==> config.mk <==
export PLATFORM = asap7
export DESIGN_NAME = sqrt_nr
export DESIGN_NICKNAME = d
export VERILOG_FILES = /design/src/rtl/sqrt_nr.sv
export SDC_FILE = /design/constraint.sdc
export NUM_CORES = 1
export LEC_CHECK = 0
export BUFFER_PORTS_ARGS = -buffer_cell BUFx2_ASAP7_75t_R
export CORE_AREA = 1.5 1.5 23.5 23.7
export CORNER = BC
export DETAILED_ROUTE_END_ITERATION = 8
export DIE_AREA = 0 0 25 25.2
export PLACE_DENSITY_LB_ADDON = 0.12
export SYNTH_ARGS = -nofsm -noshare
export SYNTH_HDL_FRONTEND = slang
export SYNTH_SLANG_ARGS = --single-unit
==> constraint.sdc <==
# times in ps, capacitances in fF
create_clock -name clk_i -period 540 [get_ports clk_i]
set_input_delay 108 -clock clk_i [delete_from_list [all_inputs] [get_ports clk_i]]
set_output_delay 108 -clock clk_i [all_outputs]
set_load 1 [all_outputs]
==> src/rtl/sqrt_nr.sv <==
// Sequential floor(sqrt(number)) by Newton-Raphson with an internal restoring divider.
// Build option SQRT_NR_FAST_DIV_EN: divider retires 2 quotient bits per cycle instead of 1.
module sqrt_nr #(
    parameter int size = 32
) (
    input  logic            clk_i,
    input  logic            rst_ni,
    input  logic            start,
    input  logic [size-1:0] number,
    output logic [size-1:0] sqrt_res,
    output logic            busy,
    output logic            ready
);

`ifdef SQRT_NR_FAST_DIV_EN
    localparam int DIV_BITS = 2;
`else
    localparam int DIV_BITS = 1;
`endif
    localparam int STEPS = size / DIV_BITS;
    localparam int CNT_W = $clog2(STEPS) + 1;
    localparam int IDX_W = $clog2(size) + 1;
    localparam logic [CNT_W-1:0] CNT_MAX = CNT_W'(STEPS - 1);
    localparam logic [size-1:0]  ONE     = size'(1);

    typedef enum logic [1:0] {IDLE, INIT, DIV, UPDATE} state_t;

    state_t            state_q, state_d;
    logic [size-1:0]   n_q, x_q, rem_q, quo_q;
    logic [size-1:0]   rem_d, quo_d;
    logic [CNT_W-1:0]  cnt_q;
    logic [IDX_W-1:0]  msb_idx, seed_sh;
    logic [size-1:0]   seed;
    logic [size:0]     y, rs;

    // Seed 2^ceil((m+1)/2) is always at or above the true root, so Newton descends monotonically.
    always_comb begin
        msb_idx = '0;
        for (int i = 0; i < size; i++) begin
            if (n_q[i]) msb_idx = IDX_W'(i);
        end
        seed_sh = (msb_idx + IDX_W'(2)) >> 1;
        seed    = ONE << seed_sh;
    end

    // Restoring division steps: dividend shifts out of quo MSB, quotient bits shift in at LSB.
    always_comb begin
        rem_d = rem_q;
        quo_d = quo_q;
        rs    = '0;
        for (int s = 0; s < DIV_BITS; s++) begin
            rs    = {rem_d, quo_d[size-1]};
            quo_d = {quo_d[size-2:0], 1'b0};
            if (rs >= {1'b0, x_q}) begin
                rs       = rs - {1'b0, x_q};
                quo_d[0] = 1'b1;
            end
            rem_d = rs[size-1:0];
        end
    end

    assign y = ({1'b0, x_q} + {1'b0, quo_q}) >> 1;

    always_comb begin
        state_d = state_q;
        case (state_q)
            IDLE:    if (start) state_d = INIT;
            INIT:    state_d = (n_q == '0) ? IDLE : DIV;
            DIV:     if (cnt_q == '0) state_d = UPDATE;
            UPDATE:  state_d = (y < {1'b0, x_q}) ? DIV : IDLE;
            default: state_d = IDLE;
        endcase
    end

    always_ff @(posedge clk_i) begin
        if (!rst_ni) state_q <= IDLE;
        else         state_q <= state_d;
    end

    always_ff @(posedge clk_i) begin
        if (!rst_ni) begin
            n_q      <= '0;
            x_q      <= '0;
            rem_q    <= '0;
            quo_q    <= '0;
            cnt_q    <= '0;
            sqrt_res <= '0;
            busy     <= 1'b0;
            ready    <= 1'b0;
        end else begin
            case (state_q)
                IDLE: begin
                    if (start) begin
                        n_q   <= number;
                        busy  <= 1'b1;
                        ready <= 1'b0;
                    end
                end
                INIT: begin
                    if (n_q == '0) begin
                        sqrt_res <= '0;
                        ready    <= 1'b1;
                        busy     <= 1'b0;
                    end else begin
                        x_q   <= seed;
                        rem_q <= '0;
                        quo_q <= n_q;
                        cnt_q <= CNT_MAX;
                    end
                end
                DIV: begin
                    rem_q <= rem_d;
                    quo_q <= quo_d;
                    if (cnt_q != '0) cnt_q <= cnt_q - CNT_W'(1);
                end
                UPDATE: begin
                    if (y < {1'b0, x_q}) begin
                        x_q   <= y[size-1:0];
                        rem_q <= '0;
                        quo_q <= n_q;
                        cnt_q <= CNT_MAX;
                    end else begin
                        sqrt_res <= x_q;
                        ready    <= 1'b1;
                        busy     <= 1'b0;
                    end
                end
                default: ;
            endcase
        end
    end

endmodule

After elaboration in Yosys (flattened, before gate mapping)
Index checks and enable logic that the tools add are counted.
- register bits after elaboration: 170
- latch bits: 0
- RAM bits: 0
- ROM bits: 0
- output and inout port bits: 34
- logic and storage cells: 102
- memories: 0
- $add $sub $neg: 4
- multiply operators: 0
- div/mod/pow operators: 0
- $lt $le $gt $ge: 2
- eq/ne operators: 10
- shifts and indexed selects: 1
- mux-type cells: 62
- bitwise logic cells: 0
- reduce and logical (&&, ||, !) cells: 14
- operator list (cell ; number):
    $mux W32 ; 9
    $pmux W32 S3 ; 2
    $mux W6 ; 31
    $pmux W32 S2 ; 2
    $add A32 B32 Y33 ; 1
    $ge A33 B32 Y1 ; 1
    $logic_not A32 Y1 ; 1
    $lt A32 B32 Y1 ; 1
    $shl A1 B5 Y32 const A ; 1
    $sub A32 B32 Y32 ; 1
    $pmux W6 S3 ; 1
    $ne A2 B2 Y1 const B ; 7
    $mux W2 ; 6
    $reduce_and A3 Y1 ; 3
    $mux W1 ; 8
    $pmux W2 S4 ; 1
    $reduce_and A4 Y1 ; 2
    $add A6 B2 Y6 const B ; 1
    $logic_not A6 Y1 ; 1
    $pmux W1 S3 ; 2
    $reduce_bool A3 Y1 ; 2
    $reduce_bool A6 Y1 ; 1
    $sub A6 B1 Y6 const B ; 1
    $eq A2 B2 Y1 const B ; 2
    4 further kinds ; 5

Longest topological paths before layout
Gate-level depths: netlist of run 1.
- word-level depth: 35
- gate-level depth with buffers: 18
- depth with buffers taken out: 17

Worst setup path before layout of run 1
No wires, ideal clock.
- path kind: reg2reg
- from: reg x_q[1]
- to: reg sqrt_res[0]
- arrival: 416.2 ps
- data required time: 524.9 ps
- path slack: 108.7 ps
- cell stages (with the launch flop): 19
- path buffers: 3
- cells stage by stage: DFFHQNx1 -> BUFx4f -> INVx1 -> FAx1 -> MAJx2 -> OA21x2 -> OAI21x1 -> AOI22x1 -> AO211x2 -> AND4x1 -> AOI21x1 -> AO32x1 -> AO221x1 -> OAI21x1 -> AOI211x1 -> BUFx3 -> BUFx3 -> NOR2x1 -> OA21x2
- word-level cells in the longest chain between the ends: 4
- RTL lines (element ; RTL line ; RTL):
    start, declared ; 29 ; logic [size-1:0] n_q, x_q, rem_q, quo_q;
    start signal, assigned ; 118 ; x_q <= y[size-1:0];
    $add A32 B32 Y33 ; 62 ; assign y = ({1'b0, x_q} + {1'b0, quo_q}) >> 1;
    $lt A32 B32 Y1 (*) ; 117 ; if (y < {1'b0, x_q}) begin
    $ne A2 B2 Y1 (no source line) (*) ; -- ;
    $reduce_and A3 Y1 (no source line) (*) ; -- ;
    end signal, assigned ; 123 ; sqrt_res <= x_q;
    end, declared ; 10 ; output logic [size-1:0] sqrt_res,
Mark *: on every way between the ends. The rest lies on a longest branch, timed or not.
A chain may end at the register's enable or synchronous reset.

Worst setup path in the final report of run 1
- from: reg x_q[1]
- to: reg sqrt_res[7]
The elaborated chain is that of the path after synthesis.

==> report_table.html, run 1 <==
<table>
<tr><th>Metric</th><th>Value</th></tr>
<tr><th colspan="2">Status</th></tr>
<tr><td>Result of the run</td><td>finished clean</td></tr>
<tr><th colspan="2">GRT</th></tr>
<tr><td>Global-route wire length before repair</td><td>7628 um</td></tr>
<tr><td>Pin count of the biggest net entering global routing</td><td>77</td></tr>
<tr><td>Vias in the first global route</td><td>13750</td></tr>
<tr><td>Gr ovfl total</td><td>0</td></tr>
<tr><td>Total Routing Usage GR</td><td>0.09616</td></tr>
<tr><th colspan="2">Yosys</th></tr>
<tr><td>Largest area contributor in the netlist</td><td>DFFHQNx1</td></tr>
<tr><td>Number of instances in the synthesized netlist</td><td>1775</td></tr>
<tr><td>Cells taking the most area after synthesis</td><td>DFFHQNx1 23%, XNOR2x2 9.3%, NAND2x1 6.0%, OA211x2 5.8%, OA21x2 5.2%</td></tr>
<tr><td>Mapped cell area</td><td>214.6 um^2</td></tr>
<tr><td>Synthesized flop and latch total</td><td>170</td></tr>
<tr><td>Share of synthesized registers carrying an async set or reset</td><td>0</td></tr>
<tr><td>Top_reg_cell synth</td><td>DFFHQNx1</td></tr>
<tr><td>Post-synth top area share</td><td>0.2310</td></tr>
<tr><td>Mean Syn Cell Area</td><td>0.1209 um^2</td></tr>
<tr><td>Library cells used by synthesis</td><td>43</td></tr>
<tr><td>YS warnings</td><td>1</td></tr>
<tr><td>Portion of the post-synthesis area used by sequential elements</td><td>0.2310</td></tr>
<tr><td>Synthesized net count</td><td>1813</td></tr>
<tr><th colspan="2">Floorplan</th></tr>
<tr><td>Cell row count</td><td>81</td></tr>
<tr><td>I/O Pins</td><td>69</td></tr>
<tr><td>Core Footprint</td><td>480.7 um^2</td></tr>
<tr><td>Width of the die</td><td>25 um</td></tr>
<tr><td>Vertical extent of the die</td><td>25.20 um</td></tr>
<tr><td>Starting density of the core</td><td>0.4465</td></tr>
<tr><td>Die area</td><td>630.0 um^2</td></tr>
<tr><th colspan="2">Finish</th></tr>
<tr><td>Fraction of final layout cells with drive strength greater than 1</td><td>0.4291</td></tr>
<tr><td>Synth-to-Final Area Change</td><td>5.761%</td></tr>
<tr><td>N_diodes</td><td>0</td></tr>
<tr><td>Leading cell type in the layout, fill and taps excluded</td><td>DFFHQNx1</td></tr>
<tr><td>Post-layout nets</td><td>1810</td></tr>
<tr><td>Commonest non-fill, non-tap cells in the layout</td><td>170 x DFFHQNx1, 158 x INVx1, 147 x NAND2x1</td></tr>
<tr><th colspan="2">Route</th></tr>
<tr><td>M4 layer wire length in the routed design</td><td>352 um</td></tr>
<tr><td>Detailed Routing Iterations Pass 1</td><td>4</td></tr>
<tr><td>Routed vias/inst</td><td>8.171</td></tr>
<tr><td>Starting DRC count in detailed routing</td><td>364</td></tr>
<tr><td>Aggregate routed wire length</td><td>5130 um</td></tr>
<tr><td>M2 wire length</td><td>2338 um</td></tr>
<tr><td>ANT nets after route</td><td>0</td></tr>
<tr><td>Number of design rule violations left after detail routing</td><td>0</td></tr>
<tr><td>Detailed-route via count</td><td>15910</td></tr>
<tr><td>Average detailed-routed wire length per instance</td><td>2.635 um</td></tr>
<tr><td>Wire length on M3</td><td>2378 um</td></tr>
<tr><th colspan="2">Worst setup path</th></tr>
<tr><td>Highest-delay cell along the critical path</td><td>DFFHQNx1</td></tr>
<tr><td>Family with the most delay on the worst path</td><td>compound AO/OA/AOI/OAI gates</td></tr>
<tr><td>Critical path arrival</td><td>552 ps</td></tr>
<tr><td>WP data required</td><td>591 ps</td></tr>
<tr><td>Worst stage delay on the critical path</td><td>61 ps</td></tr>
<tr><td>Type of element launching the critical path</td><td>flip-flop</td></tr>
<tr><td>Critical Path Fanout Max</td><td>30</td></tr>
<tr><td>Crit Path Category</td><td>flip-flop to flip-flop</td></tr>
<tr><td>Cell breakdown of the critical path</td><td>INVx1 -&gt; FAx1 -&gt; MAJx2 -&gt; OAI21x1 -&gt; AO211x2 -&gt; AO211x2 -&gt; AND3x1 -&gt; NOR3x1 -&gt; OR5x1 -&gt; AOI211x1 -&gt; AND5x2 -&gt; OAI21x1 -&gt; AOI211x1 -&gt; BUFx3 -&gt; AND3x1 -&gt; OA21x2</td></tr>
<tr><td>Buffers plus inverters on the worst setup path</td><td>2</td></tr>
<tr><td>Kind of end point of the critical path</td><td>flip-flop</td></tr>
<tr><th colspan="2">CTS</th></tr>
<tr><td>Clock edge transition at the registers on the reported setup and hold paths</td><td>11 ps</td></tr>
<tr><td>Post-CTS Hold Buffers</td><td>0</td></tr>
<tr><td>CTS tree</td><td>done</td></tr>
<tr><td>CTS sink count</td><td>170</td></tr>
<tr><td>Longest Clk Path Bufs</td><td>2</td></tr>
<tr><td>H-tree levels</td><td>4</td></tr>
<tr><td>Worst skew pair latency</td><td>69 ps</td></tr>
<tr><td>Count of cells resized by post-cts repair</td><td>0</td></tr>
<tr><td>Clock tree root buffer cell</td><td>BUFx8</td></tr>
<tr><td>CTS Buf Count</td><td>17</td></tr>
<tr><td>Post-CTS setup-driven buffer insertion count</td><td>0</td></tr>
<tr><th colspan="2">STA</th></tr>
<tr><td>Max transition margin</td><td>0.2857</td></tr>
<tr><td>Sum of negative setup slack</td><td>0 ps</td></tr>
<tr><td>Total of endpoints with negative setup slack in the final report</td><td>0</td></tr>
<tr><td>Endpoints failing hold</td><td>0</td></tr>
<tr><td>Highest achievable clock rate</td><td>1994 MHz</td></tr>
<tr><td>Final setup skew</td><td>13.67 ps</td></tr>
<tr><td>Minimum period implied by the final worst setup slack</td><td>501.5 ps</td></tr>
<tr><td>Final critical-path share of the clock period</td><td>0.9287</td></tr>
<tr><td>Final worst hold slack</td><td>35.94 ps</td></tr>
<tr><td>Unrepaired setup endpoints after global routing</td><td>no</td></tr>
<tr><td>Actual transition at the worst max-transition pin</td><td>228.6 ps</td></tr>
<tr><td>Number of max-slew violations in the final report</td><td>0</td></tr>
<tr><th colspan="2">Placement</th></tr>
<tr><td>Final HPWL from detailed placement</td><td>3921 um</td></tr>
<tr><td>GPL Wtd Cong</td><td>0.5894</td></tr>
<tr><td>Input/output buffers</td><td>68</td></tr>
<tr><th colspan="2">Power and ir drop</th></tr>
<tr><td>Ratio of total power to cell area</td><td>15990 mW/mm^2</td></tr>
<tr><td>IR Drop Worst-Case VDD</td><td>10.21 mV</td></tr>
<tr><td>Design Power</td><td>3.629 mW</td></tr>
<tr><td>Static leakage power</td><td>165.1 nW</td></tr>
<tr><th colspan="2">Job</th></tr>
<tr><td>Max Cap Viol</td><td>0</td></tr>
<tr><th colspan="2">Worst hold path</th></tr>
<tr><td>Class of the most critical hold timing path</td><td>flip-flop to flip-flop</td></tr>
</table>
metrics by stage:
stage | cells | setup slack [ps] | utilization | cell area [um^2]
6_report | 1947 | 38.49 | 0.4722 | 227.0
3_3_place_gp | 1915 | 51.07 | 0.4536 | 218.0
2_1_floorplan | 1775 | 108.7 | - | 214.6
3_5_place_dp | 1915 | 45.97 | 0.4536 | 218.0
5_1_grt | 1947 | 23.42 | 0.4722 | 227.0
4_1_cts | 1947 | 48.90 | 0.4722 | 227.0
final cells by class:
class                   instances  area [um^2]
fillers                      2537        253.7
repair buffers                114        9.171
multi-input cells            1311        147.7
flip-flops and latches        170        49.57
clock inverters                 5       0.7582
clock buffers                  27        8.179
inverters                     158        6.911
well taps                     162        4.724
cells in the mapped netlist, types with 4 or more instances:
cell type  number
BUFx3          14
BUFx6f          4
DFFHQNx1      170
OR2x2          36
AO32x1         52
AOI22x1         4
AOI211x1       13
XNOR2x2       125
MAJx2          41
BUFx2         116
OR4x1          13
AOI221x1        7
AO211x2        11
AO22x1          5
INVx1         158
OAI22x1        19
AO221x1        21
OA211x2       106
NAND2x1       147
OA22x2          9
AO21x1         79
AO31x2          4
AND3x1         83
NOR3x1          7
OA31x2          7
AND4x1         40
OAI21x1        41
AND2x2        128
AOI21x1        21
NOR2x1         92
OR3x1          30
OA21x2        110
XOR2x2         36
NAND3x1         8
flip-flops by register name, summed over array words and instances, names as in the netlist:
register,count
busy,1
cnt_q,6
n_q,32
quo_q,32
ready,1
rem_q,32
sqrt_res,32
state_q,2
x_q,32
report_power, final:
group          internal [mW]  leakage, nW  switching [mW]
Combinational           1.33          129           0.983
Sequential             0.564         27.8          0.0772
Clock                  0.447         8.69           0.225
path summary, 6_finish.rpt:
path	cells past startpoint	to	start	slack [ps]
min reg2reg	1	cnt_q[5]$_SDFFE_PN0P_	cnt_q[5]$_SDFFE_PN0P_	36
max reg2reg	16	sqrt_res[7]$_SDFFE_PN0P_	x_q[1]$_SDFFE_PN0P_	38
max	16	sqrt_res[7]$_SDFFE_PN0P_	x_q[1]$_SDFFE_PN0P_	38
min	1	cnt_q[5]$_SDFFE_PN0P_	cnt_q[5]$_SDFFE_PN0P_	36
logic make-up (layout without fill, tap and decap cells):
family	Yosys count	in the layout	share of synthesized area
fa+ha+maj	44	44	0.02792
xor+xnor	163	163	0.1220
compound gates	512	512	0.2862
flops	170	170	0.2310
buf+inv	294	304	0.08112
simple gates	592	592	0.2519
metal layers:
metal  vias up  GRT usage  part of all wire
M7           -          0                 0
M6           0          0                 0
M5           0    0.01696             0.012
M4          54    0.02193             0.069
M3         734     0.1835              0.46
M2        8935     0.2470              0.46
M1        6185          -                 -
(Power assumes the default switching activity.)
==> run 2: changes to the inputs <==
- CORE_AREA: 1.5 1.5 23.5 23.7 -> 1.5 1.5 21.6 21.8
- DIE_AREA: 0 0 25 25.2 -> 0 0 23.1 23.3
- SLEW_MARGIN: not set -> 10
==> run 2 against run 1 <==
  * Critical path depth did not move
  * Combinational power barely moved
  * Register-to-register slack improved by 6 ps
  * Clock power fell by 28%
  * Final cell count fell by 1.1%
  * Die area fell by 15%
  * Setup slack improved by 6.0 ps
  * Cell area fell by 1.5%
  * First-iteration DRC count rose by 17%
  * Sequential power fell by 0.6%
  * Non-clock buffer count fell by 7
  * Largest power group unchanged
==> report_table.html, run 2 (synthesized netlist as in run 1, its figures left out) <==
<table>
<tr><th>Metric</th><th>Value</th></tr>
<tr><th colspan="2">Status</th></tr>
<tr><td>Result of the run</td><td>finished clean</td></tr>
<tr><th colspan="2">Power and ir drop</th></tr>
<tr><td>Static leakage power</td><td>161.5 nW (-2.2%)</td></tr>
<tr><td>Portion of total power attributed to sequential cells</td><td>0.185 (+0.008)</td></tr>
<tr><td>Switching power</td><td>1.266 mW (-1.5%)</td></tr>
<tr><td>Switching fraction of total power</td><td>0.3674 (+0.01327)</td></tr>
<tr><td>Internal power component</td><td>2.179 mW (-7.0%)</td></tr>
<tr><td>Clock network fraction of total power</td><td>0.141 (-0.044)</td></tr>
<tr><td>IR Drop Worst-Case VDD</td><td>13.19 mV (+29%)</td></tr>
<tr><td>Ratio of total power to cell area</td><td>15410 mW/mm^2 (-3.6%)</td></tr>
<tr><td>Comb power frac</td><td>0.674 (+0.036)</td></tr>
<tr><th colspan="2">Worst setup path</th></tr>
<tr><td>Worst stage delay on the critical path</td><td>61 ps (about the same)</td></tr>
<tr><td>Register-to-Register Path Depth</td><td>16 (unchanged)</td></tr>
<tr><td>Critical path arrival</td><td>557 ps (+5 ps)</td></tr>
<tr><td>Type of element launching the critical path</td><td>flip-flop</td></tr>
<tr><td>WP data required</td><td>601 ps (+11 ps)</td></tr>
<tr><td>Register-to-register path setup slack</td><td>44 ps (+6 ps)</td></tr>
<tr><td>Crit Path Category</td><td>flip-flop to flip-flop</td></tr>
<tr><td>Cell breakdown of the critical path</td><td>INVx1 -&gt; FAx1 -&gt; MAJx2 -&gt; OAI21x1 -&gt; AO211x2 -&gt; AO211x2 -&gt; AND3x1 -&gt; NOR3x1 -&gt; OR5x1 -&gt; AOI211x1 -&gt; AND5x2 -&gt; OAI21x1 -&gt; AO21x2 -&gt; BUFx6f -&gt; OA211x2 -&gt; OA21x2</td></tr>
<tr><td>Critical Path Fanout Max</td><td>33 (+10%)</td></tr>
<tr><td>Buffers plus inverters on the worst setup path</td><td>2 (unchanged)</td></tr>
<tr><td>Kind of end point of the critical path</td><td>flip-flop</td></tr>
<tr><td>Family with the most delay on the worst path</td><td>compound AO/OA/AOI/OAI gates</td></tr>
<tr><td>Worst reg2reg path startpoint</td><td>x_q[1]$_SDFFE_PN0P_</td></tr>
<tr><td>Highest-delay cell along the critical path</td><td>DFFHQNx1</td></tr>
<tr><td>Reg2reg end</td><td>quo_q[28]$_SDFFE_PN0P_</td></tr>
<tr><th colspan="2">Job</th></tr>
<tr><td>Max Cap Viol</td><td>0 (unchanged)</td></tr>
<tr><th colspan="2">Floorplan</th></tr>
<tr><td>Vertical extent of the die</td><td>23.30 um (-7.5%)</td></tr>
<tr><td>Core Footprint</td><td>401.4 um^2 (-16%)</td></tr>
<tr><td>Die area</td><td>538.2 um^2 (-15%)</td></tr>
<tr><td>Width of the die</td><td>23.10 um (-7.6%)</td></tr>
<tr><td>Cell row count</td><td>74 (-8.6%)</td></tr>
<tr><td>I/O Pins</td><td>69 (unchanged)</td></tr>
<tr><td>Starting density of the core</td><td>0.5347 (+0.08822)</td></tr>
<tr><th colspan="2">Route</th></tr>
<tr><td>Detailed-route via count</td><td>15930 (+0.13%)</td></tr>
<tr><td>Aggregate routed wire length</td><td>4873 um (-5.0%)</td></tr>
<tr><td>Starting DRC count in detailed routing</td><td>425 (+17%)</td></tr>
<tr><td>Average detailed-routed wire length per instance</td><td>2.530 um (-4.0%)</td></tr>
<tr><td>Number of design rule violations left after detail routing</td><td>0 (unchanged)</td></tr>
<tr><td>Routed vias/inst</td><td>8.271 (+1.2%)</td></tr>
<tr><td>Detailed Routing Iterations Pass 1</td><td>5 (+1)</td></tr>
<tr><td>ANT nets after route</td><td>0 (unchanged)</td></tr>
<tr><th colspan="2">Finish</th></tr>
<tr><td>Filler cell count in the final layout</td><td>2204 (-13%)</td></tr>
<tr><td>Leading cell type in the layout, fill and taps excluded</td><td>DFFHQNx1</td></tr>
<tr><td>Post-layout nets</td><td>1803 (-0.39%)</td></tr>
<tr><td>Footprint of the flip-flops and latches</td><td>49.57 um^2 (unchanged)</td></tr>
<tr><td>Fraction of final layout cells with drive strength greater than 1</td><td>0.4269 (-0.002248)</td></tr>
<tr><td>N_diodes</td><td>0 (unchanged)</td></tr>
<tr><td>Commonest non-fill, non-tap cells in the layout</td><td>170 x DFFHQNx1, 158 x INVx1, 147 x NAND2x1</td></tr>
<tr><td>Synth-to-Final Area Change</td><td>4.178%</td></tr>
<tr><td>Area occupied by multi-input gates</td><td>147.7 um^2 (unchanged)</td></tr>
<tr><th colspan="2">STA</th></tr>
<tr><td>Final critical-path share of the clock period</td><td>0.9176 (-0.01112)</td></tr>
<tr><td>Endpoints failing hold</td><td>0 (unchanged)</td></tr>
<tr><td>Final setup skew</td><td>5.139 ps (-8.532 ps)</td></tr>
<tr><td>Actual transition at the worst max-transition pin</td><td>229.3 ps (+0.7423 ps)</td></tr>
<tr><td>Max transition margin</td><td>0.2834 (-0.002320)</td></tr>
<tr><td>Unrepaired setup endpoints after global routing</td><td>no</td></tr>
<tr><td>Minimum period implied by the final worst setup slack</td><td>495.5 ps (-6.003 ps)</td></tr>
<tr><td>Worst path setup slack after routing</td><td>44.50 ps (+6.003 ps)</td></tr>
<tr><td>Total of endpoints with negative setup slack in the final report</td><td>0 (unchanged)</td></tr>
<tr><td>Sum of negative setup slack</td><td>0 ps (unchanged)</td></tr>
<tr><td>Number of max-slew violations in the final report</td><td>0 (unchanged)</td></tr>
<tr><td>Highest achievable clock rate</td><td>2018 MHz (+1.2%)</td></tr>
<tr><th colspan="2">CTS</th></tr>
<tr><td>Longest Clk Path Bufs</td><td>2 (unchanged)</td></tr>
<tr><td>Post-CTS setup-driven buffer insertion count</td><td>0 (unchanged)</td></tr>
<tr><td>Worst skew pair latency</td><td>66 ps (-3 ps)</td></tr>
<tr><td>Clock tree root buffer cell</td><td>BUFx4</td></tr>
<tr><td>Count of cells resized by post-cts repair</td><td>0 (unchanged)</td></tr>
<tr><td>Clock edge transition at the registers on the reported setup and hold paths</td><td>15 ps (+3 ps)</td></tr>
<tr><td>H-tree levels</td><td>4 (unchanged)</td></tr>
<tr><td>CTS tree</td><td>done</td></tr>
<tr><td>Post-CTS Hold Buffers</td><td>0 (unchanged)</td></tr>
<tr><td>CTS sink count</td><td>170 (unchanged)</td></tr>
<tr><td>CTS Buf Count</td><td>17 (unchanged)</td></tr>
<tr><th colspan="2">GRT</th></tr>
<tr><td>Total Routing Usage GR</td><td>0.1079 (+0.01173)</td></tr>
<tr><td>Pin count of the biggest net entering global routing</td><td>77 (unchanged)</td></tr>
<tr><td>Global-route wire length before repair</td><td>7454 um (-2.3%)</td></tr>
<tr><td>Gr ovfl total</td><td>0 (unchanged)</td></tr>
<tr><td>Vias in the first global route</td><td>14050 (+2.2%)</td></tr>
<tr><th colspan="2">Placement</th></tr>
<tr><td>GPL Wtd Cong</td><td>0.6115 (+3.7%)</td></tr>
<tr><td>Pre-CTS worst setup slack</td><td>55.98 ps (+10.01 ps)</td></tr>
<tr><td>Final HPWL from detailed placement</td><td>3682 um (-6.1%)</td></tr>
<tr><td>Input/output buffers</td><td>68 (unchanged)</td></tr>
<tr><th colspan="2">Worst hold path</th></tr>
<tr><td>Min-Delay Endpoint</td><td>cnt_q[5]$_SDFFE_PN0P_</td></tr>
<tr><td>Worst hold stages</td><td>1 (unchanged)</td></tr>
<tr><td>Start point of the worst hold path</td><td>cnt_q[5]$_SDFFE_PN0P_</td></tr>
<tr><td>Class of the most critical hold timing path</td><td>flip-flop to flip-flop</td></tr>
</table>
==> run 2: cell types whose count changed in the layout (fill, tap and decap cells not counted), sizes merged <==
cell | before | now
BUF | 141 | 130
CKINVDC | 1 | 2
INV | 162 | 165
==> run 2: how the worst max path moves through the flow <==
stage | from | end | slack, ps | cells past startpoint
after floorplan | x_q[1]$_SDFFE_PN0P_ | sqrt_res[0]$_SDFFE_PN0P_ | 109 | 18
after global placement | x_q[1]$_SDFFE_PN0P_ | quo_q[28]$_SDFFE_PN0P_ | 62 | 16
after detailed placement | x_q[1]$_SDFFE_PN0P_ | quo_q[28]$_SDFFE_PN0P_ | 56 | 16
after CTS | x_q[1]$_SDFFE_PN0P_ | quo_q[28]$_SDFFE_PN0P_ | 57 | 16
after global routing | x_q[1]$_SDFFE_PN0P_ | quo_q[28]$_SDFFE_PN0P_ | 32 | 16
final | x_q[1]$_SDFFE_PN0P_ | quo_q[28]$_SDFFE_PN0P_ | 44 | 16
==> run 2: area by class of cell <==
class	instances	area share
multi-input cells	1311	0.6604
well taps	148	0.01930
flip-flops and latches	170	0.2217
clock inverters	9	0.005413
inverters	158	0.03091
repair buffers	107	0.03906
clock buffers	23	0.02315
==> run 2: through the flow <==
step           hold WS [ps]  power (mW)  area (um^2)  cells    util
2_1_floorplan         34.66       2.760        214.6   1775       -
3_3_place_gp          36.04       2.953        217.2   1894  0.5411
3_5_place_dp          36.22       2.959        217.2   1894  0.5411
4_1_cts               36.49       3.442        223.6   1926  0.5570
5_1_grt               37.46       3.549        223.6   1926  0.5570
6_report              36.17       3.445        223.6   1926  0.5570
==> run 2: worst register-to-register path, stage delays in order (launching register included) <==
cell	delay (ps)
DFFHQNx1	61
INVx1	24
FAx1	22
MAJx2	27
OAI21x1	19
AO211x2	34
AO211x2	29
AND3x1	28
NOR3x1	19
OR5x1	33
AOI211x1	18
AND5x2	29
OAI21x1	16
AO21x2	37
BUFx6f	30
OA211x2	47
OA21x2	18
==> run 2: power groups by stage <==
stage	Combinational, mW	Sequential [mW]	Clock [mW]
final	2.32	0.637	0.485
after floorplan	2.14	0.624	0
after global placement	2.30	0.653	0
after global routing	2.40	0.642	0.505
after detailed placement	2.31	0.653	0
after CTS	2.31	0.638	0.490
==> run 2: per-layer routing <==
metal,global-route usage,vias up,wire length (um)
M7,0,-,2
M2,0.2651,8796,2032
M5,0.02103,2,91
M6,0,2,0
M3,0.2133,879,2305
M4,0.02338,79,442
M1,-,6171,-
